## config.mk

```make
export PLATFORM = ihp-sg13g2
export DESIGN_NAME = serout_shift_module
export DESIGN_NICKNAME = d
export VERILOG_FILES = /design/src/rtl/serout_shift_module.sv
export SDC_FILE = /design/constraint.sdc
export NUM_CORES = 1
export LEC_CHECK = 0
export BUFFER_PORTS_ARGS = -buffer_cell sg13g2_buf_2
export CAP_MARGIN = 30
export CORE_ASPECT_RATIO = 1.2
export CORE_UTILIZATION = 30
export DETAILED_ROUTE_END_ITERATION = 10
export PLACE_DENSITY_LB_ADDON = 0.1
export SYNTH_ARGS = -nofsm -noshare
export SYNTH_HDL_FRONTEND = slang
export SYNTH_SLANG_ARGS = --single-unit
```

## constraint.sdc

```tcl
create_clock -name clk -period 1 [get_ports clk]
set_clock_uncertainty 0.2 [all_clocks]
set_input_delay 0 -clock clk [delete_from_list [all_inputs] [get_ports clk]]
set_output_delay 0 -clock clk [all_outputs]
set_load 0.02 [all_outputs]
```

## src/rtl/serout_shift_module.sv

```systemverilog
// serout_shift_module: SEROUT write register and 10-bit async frame shifter (define SEROUT_MSB_FIRST_EN for MSB-first data)
module serout_shift_module (
  input  logic       clk,
  input  logic       reset,
  input  logic       enp,
  input  logic       enn,
  input  logic [7:0] D,
  input  logic       AddrDw,
  input  logic       Load,
  input  logic       Shift,
  output logic       Empty,
  output logic       DshiftOut
);
  logic [7:0] wrreg_q, wrreg_d, data;
  logic [9:0] sr_q, sr_d;
  logic [3:0] cnt_q, cnt_d;
  logic       empty_q, empty_d, dout_q, dout_d;
  logic       do_load, do_shift;
`ifdef SEROUT_MSB_FIRST_EN
  // data bits reversed so the MSB leaves right after the start bit
  always_comb begin
    data = '0;
    for (int i = 0; i < 8; i++) data[i] = wrreg_q[7-i];
  end
`else
  assign data = wrreg_q;
`endif
  // next state: load beats shift; load reads the write register before this strobe's write
  always_comb begin
    do_load  = enp & Load;
    do_shift = enn & Shift & (cnt_q != 4'd0) & ~do_load;
    wrreg_d  = (enp & AddrDw) ? D : wrreg_q;
    sr_d     = do_load ? {1'b1, data, 1'b0} : do_shift ? {1'b1, sr_q[9:1]} : sr_q;
    cnt_d    = do_load ? 4'd10 : do_shift ? cnt_q - 4'd1 : cnt_q;
    empty_d  = do_load ? 1'b0 : (do_shift && cnt_q == 4'd1) ? 1'b1 : empty_q;
    dout_d   = do_shift ? sr_q[0] : dout_q;
  end
  // state registers; reset aborts any frame and returns the line to mark
  always_ff @(posedge clk) begin
    if (reset) begin
      wrreg_q <= 8'h00;
      sr_q    <= 10'h3FF;
      cnt_q   <= 4'd0;
      empty_q <= 1'b1;
      dout_q  <= 1'b1;
    end else begin
      wrreg_q <= wrreg_d;
      sr_q    <= sr_d;
      cnt_q   <= cnt_d;
      empty_q <= empty_d;
      dout_q  <= dout_d;
    end
  end
  assign Empty     = empty_q;
  assign DshiftOut = dout_q;
endmodule

```

==> flow_summary.toml, run 1 <==
[placed_design]
port_buffers = 16
dp_hpwl_um = 2870
routabilityCongestion = 0.459

[floorplanning]
die_w_um = 112
placementRows = 23
initial_core_util = 0.319
dieHeight_um = 127
io_pins = 17
core_area_mm2 = 0.00664
die_area_mm2 = 0.0142
tap_cells = 0

[timing]
hold_viol = 4
timing.slew.headroom = 0.909
rsz0062_at_grt = "true"
max_freq_mhz = 896
fin_crit_ns = 1.12
slew_violations = 0
finalWorstSetupSlack_ns = -0.116
fin_tns_setup_ns = -0.809
finalHoldWorstSlack_ns = -0.0402
drv_fanout = 0
min_period_over_period = 1.12
setup_viol = 11
tightest_slew_ns = 0.229

[clock_network]
htreeDepth = 2
root_buffer = "buf_4"
cts_tree = "done"
cts_buffers = 5
clock_latency_ns = 0.19
clock-sinks = 23
ctsHoldBuffers = 14
clockBufferDepth = 2
clk_pin_slew_ns = 0.05

[outcome]
violations = "hold timing, setup timing"
status = "finished with violations"

[global_routing]
grt_pass1_wl_um = 6220
grt_pass1_vias = 1052
grtUsageTotal = 0.0401
antenna_found_initial = 0
grt_start_max_net_pins = 9
grt_overflow = 0

[worst_hold_path]
hp-class = "input pin to flop"
whs_path_depth = 5
min_from = "enn"
min_to = "DshiftOut"

[critical_path]
worstReg2RegStart = "cnt_q[3]"
cpMaxStageDelayCell = "dfrbpq_2"
slowest_delay_ns = 0.20
crit_required_ns = 0.86
r2r_slack_ns = -0.12
crit_arrival_ns = 0.98
cp_max_fo = 4
start_kind = "flop"
path_cells = "nor4_2, o21ai_1, buf_2, buf_2, a21oi_1"
crit_type = "flop to flop"
end_kind = "flop"
rr_worst_depth = 5
r2r_end = "sr_q[3]"
crit_top_cell = "buf_2"

[cells_and_area]
nets = 213
syn_to_final_growth_pct = 38.0
drive_above_1_share = 0.236
final_cell_mix = "tiehi, buf_2, nand2_1"
antennaDiodeCount = 0
mostFrequentLayoutCell = "tiehi"
nFillCells = 418

[pwr]
p_leak_nw = 245
ir_worst_vdd_uv = 5440
finalPower_w = 0.00191
power.density_mw_per_mm2 = 654

[logic_synthesis]
ys_ff_latch = 23
ys_types = 24
synth_area_mm2 = 0.00212
ys_seq_area_frac = 0.533
yosys_warnings = 1
syn_inst = 122
syn_avg_cell_area_um2 = 17.3

[routing]
drc = 0
vias = 1031
final_antenna_net_count = 0
wl_um = 3830
drtIter0Drc = 24
avgRoutedWirePerCell_um = 19.2
first_pass_iters = 4
via_per_inst = 5.18

[job]
drv_cap = 0
[power by group]
group | internal (W) | switching, W | total (W)
Combinational | 0.000116 | 0.000106 | 0.000222
Clock | 0.000210 | 0.000208 | 0.000418
Sequential | 0.00125 | 0.0000173 | 0.00127
Total | 0.00158 | 0.000332 | 0.00191
[area by class of cell]
cell class	instances	area (µm²)	area share
clock buffer	7	87.1	0.0298
clock inverter	1	5.44	0.00186
inverter	1	5.44	0.00186
multi-input combinational	90	942	0.323
sequential	23	1130	0.388
tie	23	167	0.0572
timing repair buffer	54	581	0.199
[critical path: cells and delay by family, from the launching register on]
family          cells  cell delay (ns)
buf+inv             2             0.21
compound gates      2             0.20
flops               1             0.20
simple gates        1             0.18
[worst max-delay path by stage]
stage	startpoint	endpoint	slack [ns]	depth (start not counted)
finish	cnt_q[3]	sr_q[3]	-0.12	5
detailed placement	cnt_q[3]	sr_q[2]	-0.12	5
global route	cnt_q[3]	sr_q[3]	-0.18	5
floorplan	cnt_q[3]	sr_q[3]	-0.02	5
global placement	cnt_q[3]	sr_q[2]	-0.07	5
CTS	cnt_q[3]	sr_q[3]	-0.11	5
[cell families after synthesis]
family          count (synthesis)  synth area share
flops                          23             0.533
mux                             6            0.0515
other cells                     1           0.00343
compound gates                 27             0.121
buf+inv                         8            0.0420
simple gates                   57             0.250
[cell usage after synthesis]
master | n | share of area
dfrbpq_1 | 23 | 0.53
nand2_1 | 21 | 0.072
a21oi_1 | 18 | 0.077
nor2_1 | 12 | 0.041
o21ai_1 | 7 | 0.030
mux2_1 | 6 | 0.051
nor3_1 | 5 | 0.021
nor3_2 | 5 | 0.039
buf_1 | 3 | 0.010
nor4_1 | 3 | 0.015
a221oi_1 | 2 | 0.014
buf_4 | 2 | 0.014
nand2b_1 | 2 | 0.0086
nor2b_1 | 2 | 0.0086
nor4_2 | 2 | 0.021
and2_1 | 1 | 0.0043
and2_2 | 1 | 0.0051
buf_2 | 1 | 0.0043
buf_8 | 1 | 0.011
inv_1 | 1 | 0.0026
nand2_2 | 1 | 0.0051
nand3_1 | 1 | 0.0043
or2_1 | 1 | 0.0043
tiehi | 1 | 0.0034
[through the flow]
stage	cell area, µm²	setup WS (ns)	cells	util
floorplan	2280	-0.0169	144	-
global placement	2500	-0.0688	173	0.377
detailed placement	2500	-0.119	173	0.377
CTS	2860	-0.113	197	0.432
global route	2920	-0.175	199	0.440
finish	2920	-0.116	199	0.440
[routing by layer]
layer | global-route usage | wire (µm)
Metal4 | 0 | 44
Metal3 | 0.0603 | 1530
Metal2 | 0.106 | 2250
Metal5 | 0 | 0
[flip-flops by register name (all words and copies together) (netlist names)]
register / flops
data: 8
DshiftOut: 1
Empty: 1
sr_q: 9
cnt_q: 4
[timing repair]
| action | in CTS | in global routing |
|---|---|---|
| endpoints found under the hold margin | 16 | 3 |
| setup endpoints to repair | 11 | 15 |
| setup buffers | 2 | 2 |
| gates resized for setup | 5 | 7 |
| pin swaps | 2 | 1 |
Power figures use the tool's default switching activity.
==> inputs of run 2 (changes only) <==
--- a/config.mk
+++ b/config.mk
@@ -5,11 +5,13 @@
 export SDC_FILE = /design/constraint.sdc
 export NUM_CORES = 1
 export LEC_CHECK = 0
+export ABC_AREA = 1
 export BUFFER_PORTS_ARGS = -buffer_cell sg13g2_buf_2
 export CAP_MARGIN = 30
 export CORE_ASPECT_RATIO = 1.2
 export CORE_UTILIZATION = 30
 export DETAILED_ROUTE_END_ITERATION = 10
+export GPL_ROUTABILITY_DRIVEN = 1
 export PLACE_DENSITY_LB_ADDON = 0.1
 export SYNTH_ARGS = -nofsm -noshare
 export SYNTH_HDL_FRONTEND = slang
==> flow_summary.toml, run 2 <==
[outcome]
status = "finished with violations"
violations = "hold timing, setup timing"

[logic_synthesis]
syn_avg_cell_area_um2 = 16.0
ys_types = 21
synth_top_area_frac = 0.538
synth_area_leaders = "dfrbpq_1, o21ai_1, nand3_1"
ys_seq_area_frac = 0.538
ys_ff_latch = 23
syn_inst = 131
yosys_warnings = 1
synth_top_area_cell = "dfrbpq_1"
synth_area_mm2 = 0.00209
yosysMostFrequentCell = "dfrbpq_1"
synth_flop_cell = "dfrbpq_1"
synthTopCellsByCount = "dfrbpq_1, nand2_1, o21ai_1"

[timing]
fin_tns_setup_ns = -0.445
hold_viol = 12
min_period_over_period = 1.06
fin_crit_ns = 1.06
timing.slew.headroom = 0.938
tightest_slew_ns = 0.155
drv_fanout = 0
slew_violations = 0
finalHoldWorstSlack_ns = -0.0936
setup_viol = 12
rsz0062_at_grt = "true"
finalWorstSetupSlack_ns = -0.0581
max_freq_mhz = 945

[routing]
avgRoutedWirePerCell_um = 17.8
wl_metal3_um = 1570
first_pass_iters = 4
final_antenna_net_count = 0
wl_metal2_um = 2040
wl_um = 3670
vias = 1038
routed-wl-metal4_um = 57
drtIter0Drc = 62
via_per_inst = 5.04
drc = 0

[job]
drv_cap = 0

[placed_design]
dp_hpwl_um = 2710
routabilityCongestion = 0.493
port_buffers = 16

[floorplanning]
tap_cells = 0
dieHeight_um = 127
core_area_mm2 = 0.00659
placementRows = 23
die_w_um = 111
die_area_mm2 = 0.0141
io_pins = 17
initial_core_util = 0.318

[clock_network]
root_buffer = "buf_4"
clockBufferDepth = 2
clock_latency_ns = 0.20
cts_tree = "done"
clk_pin_slew_ns = 0.05
clock-sinks = 23
htreeDepth = 2
cts_buffers = 5

[critical_path]
crit_arrival_ns = 0.94
crit_required_ns = 0.89
critPathLaunch = "cnt_q[1]"
cp_max_fo = 4
cpMaxStageDelayCell = "dfrbpq_2"
start_kind = "flop"
end_kind = "flop"
slowest_delay_ns = 0.19
rr_worst_depth = 8
path_cells = "nor2_2, nand3_1, nand2_2, nand2_2, buf_1, nor2b_2, nor2_2, nor2b_2"
worstReg2RegStart = "cnt_q[1]"
crit_type = "flop to flop"

[pwr]
power.density_mw_per_mm2 = 697
finalPower_w = 0.00197
ir_worst_vdd_uv = 6140
p_leak_nw = 249

[cells_and_area]
largest_register_ffs = 9
syn_to_final_growth_pct = 35.1
largest-register = "sr_q"
final_cell_mix = "tiehi, dfrbpq_1, buf_1, buf_2, o21ai_1"
antennaDiodeCount = 0
drive_above_1_share = 0.209
mostFrequentLayoutCell = "tiehi"
nets = 220

[global_routing]
grt_start_max_net_pins = 9
grt_overflow = 0
grt_pass1_vias = 1020
grt_pass1_wl_um = 5860
grtUsageTotal = 0.0386
antenna_found_initial = 0

[worst_hold_path]
whs_path_depth = 5
min_from = "enn"
hp-class = "input pin to flop"
==> run 2: worst max-delay path, delay by kind of cell, from the launching register on <==
family	cells	cell delay (ns)
buffers and inverters	1	0.09
and+or+nand+nor	7	0.46
DFF	1	0.19
==> run 2: per-stage QoR <==
| stage | std cells | utilization | worst slack [ns] | hold WS (ns) | area [µm²] |
|---|---|---|---|---|---|
| after floorplan | 153 | - | 0.00111 | -0.144 | 2260 |
| after global placement | 184 | 0.376 | -0.0238 | -0.0156 | 2480 |
| after detailed placement | 184 | 0.376 | -0.0307 | -0.0153 | 2480 |
| after CTS | 203 | 0.420 | -0.0342 | -0.230 | 2770 |
| after global routing | 206 | 0.429 | -0.114 | -0.0872 | 2830 |
| final | 206 | 0.429 | -0.0581 | -0.0936 | 2830 |
==> run 2: layout make-up <==
type,count,area (µm²)
Inverter,16,92.5
Fill cell,420,3760
Sequential cell,23,1130
Timing Repair Buffer,51,555
Tie cell,23,167
Clock buffer,7,87.1
Multi-Input combinational cell,85,793
Clock inverter,1,5.44
==> run 2: cell families after synthesis <==
kind of cell    after synthesis  share of synthesized area
flops                        23                      0.538
compound gates               33                      0.149
simple gates                 51                      0.211
buf+inv                      22                     0.0919
other cells                   1                    0.00347
xor+xnor                      1                    0.00693
==> run 2: final timing paths <==
check,end,slack [ns]
min reg2reg,data[6],0.09
max,cnt_q[1],-0.06
max reg2reg,cnt_q[1],-0.06
min,sr_q[7],-0.09
==> run 2: timing repair <==
action	in CTS	in global routing
resized for setup	6	1
pin swaps	1	1
setup buffers	2	0
hold buffers	10	3
hold endpoints to repair	17	7
endpoints found under the setup margin	8	13
==> run 2: power breakdown <==
part / internal, W / total, W / switching (W)
sequential: 0.00128 / 0.00130 / 0.0000171
combinational: 0.000121 / 0.000249 / 0.000128
clock: 0.000210 / 0.000425 / 0.000215
==> run 2: routing by layer <==
metal	vias to the layer above	global-route usage	share of wire
Metal5	-	0	0
Metal4	0	0	0.016
Metal3	14	0.0625	0.43
Metal2	444	0.0958	0.56
Metal1	580	-	-
==> inputs of run 3 (changes only) <==
==> constraint.sdc (replaced) <==
create_clock -name clk -period 0.9 [get_ports clk]
set_clock_uncertainty 0.2 [all_clocks]
set_input_delay 0 -clock clk [delete_from_list [all_inputs] [get_ports clk]]
set_output_delay 0 -clock clk [all_outputs]
set_load 0.02 [all_outputs]
==> flow_summary.toml, run 3 (same netlist as run 2, synthesis figures left out) <==
[outcome]
status = "finished with violations"
violations = "hold timing, setup timing"

[routing]
final_antenna_net_count = 0
drc = 0
avgRoutedWirePerCell_um = 16.9
first_pass_iters = 4
drtIter0Drc = 75
vias = 990
wl_um = 3580
via_per_inst = 4.69

[clock_network]
clk_pin_slew_ns = 0.05
cts_tree = "done"
root_buffer = "buf_4"
cts_buffers = 5
htreeDepth = 2
clockBufferDepth = 2
clock-sinks = 23
clock_latency_ns = 0.19

[placed_design]
dp_hpwl_um = 2810
pre_cts_ws_ns = -0.146
port_buffers = 16
routabilityCongestion = 0.488

[job]
drv_cap = 0

[cells_and_area]
mostFrequentLayoutCell = "buf_1"
nets = 225
largest_register_ffs = 9
drive_above_1_share = 0.213
final_cell_mix = "buf_1, tiehi, dfrbpq_1, buf_2, o21ai_1"
antennaDiodeCount = 0
nFillCells = 434
largest-register = "sr_q"
syn_to_final_growth_pct = 35.0
post-route-util = 0.429

[critical_path]
end_kind = "flop"
r2r_slack_ns = -0.17
crit_type = "flop to flop"
crit_arrival_ns = 0.95
rr_worst_depth = 8
start_kind = "flop"
cp_max_fo = 3
crit_required_ns = 0.78

[global_routing]
grt_start_max_net_pins = 9
grt_pass1_vias = 1028
grt_pass1_wl_um = 5840
grtUsageTotal = 0.0388
grt_overflow = 0
antenna_found_initial = 0

[timing]
tightest_slew_ns = 0.151
fin_crit_ns = 1.07
min_period_over_period = 1.19
slew_violations = 0
finalHoldWorstSlack_ns = -0.0725
hold_viol = 13
rsz0062_at_grt = "true"
timing.slew.headroom = 0.940
max_freq_mhz = 936
drv_fanout = 0
setup_viol = 18
finalWorstSetupSlack_ns = -0.168

[floorplanning]
dieHeight_um = 127
placementRows = 23
tap_cells = 0
core_area_mm2 = 0.00659
initial_core_util = 0.318
die_area_mm2 = 0.0141
die_w_um = 111
io_pins = 17

[pwr]
p_leak_nw = 246
finalPower_w = 0.00218
ir_worst_vdd_uv = 4550
power.density_mw_per_mm2 = 771

[worst_hold_path]
hp-class = "input pin to flop"
whs_path_depth = 5
run 3: area by class of cell:
cell class / instances / area, µm² / area share
clock buffer: 7 / 87.1 / 0.0308
tie: 23 / 167 / 0.0590
inverter: 16 / 92.5 / 0.0327
clock inverter: 1 / 5.44 / 0.00193
multi-input combinational: 85 / 786 / 0.278
timing repair buffer: 56 / 559 / 0.198
sequential: 23 / 1130 / 0.400
run 3: per-layer routing:
layer	wire, µm	track usage
Metal3	1580	0.0628
Metal4	28	0
Metal2	1960	0.0965
Metal5	0	0
run 3: worst max-delay path: stages, from the launching register on:
cell and delay [ns]:
dfrbpq_2 0.19, nor2_2 0.07, nand3_1 0.13, nand2_2 0.07, nand2_2 0.08, buf_1 0.09, nor2b_2 0.05, nor2_2 0.04
nor2b_2 0.04
run 3: metrics by stage:
stage / TNS, ns / cells / area, µm² / hold WS, ns
after floorplan: -0.878 / 153 / 2260 / -0.144
after global placement: -1.05 / 191 / 2520 / 0.00762
after detailed placement: -1.32 / 191 / 2520 / 0.0107
after CTS: -1.61 / 210 / 2790 / -0.171
after global routing: -3.06 / 211 / 2830 / -0.0656
final: -1.86 / 211 / 2830 / -0.0725
run 3: path summary, 6_finish.rpt:
path,startpoint,endpoint
setup / recovery,cnt_q[1],cnt_q[1]
hold / removal,enn,sr_q[7]
setup reg to reg,cnt_q[1],cnt_q[1]
hold reg to reg,data[2],data[2]
run 3: what timing repair did:
item                       in CTS  in global routing
setup buffers                   2                  1
hold endpoints to repair       22                 15
pin swaps                       0                  3
hold buffers                    9                  1
cloned                          0                  0
gates resized for setup         4                  4
setup endpoints to repair      14                 15
run 3: power by group:
group          internal (W)  switching [W]
clock              0.000233       0.000235
combinational      0.000131       0.000141
sequential          0.00142      0.0000187
total               0.00179       0.000395
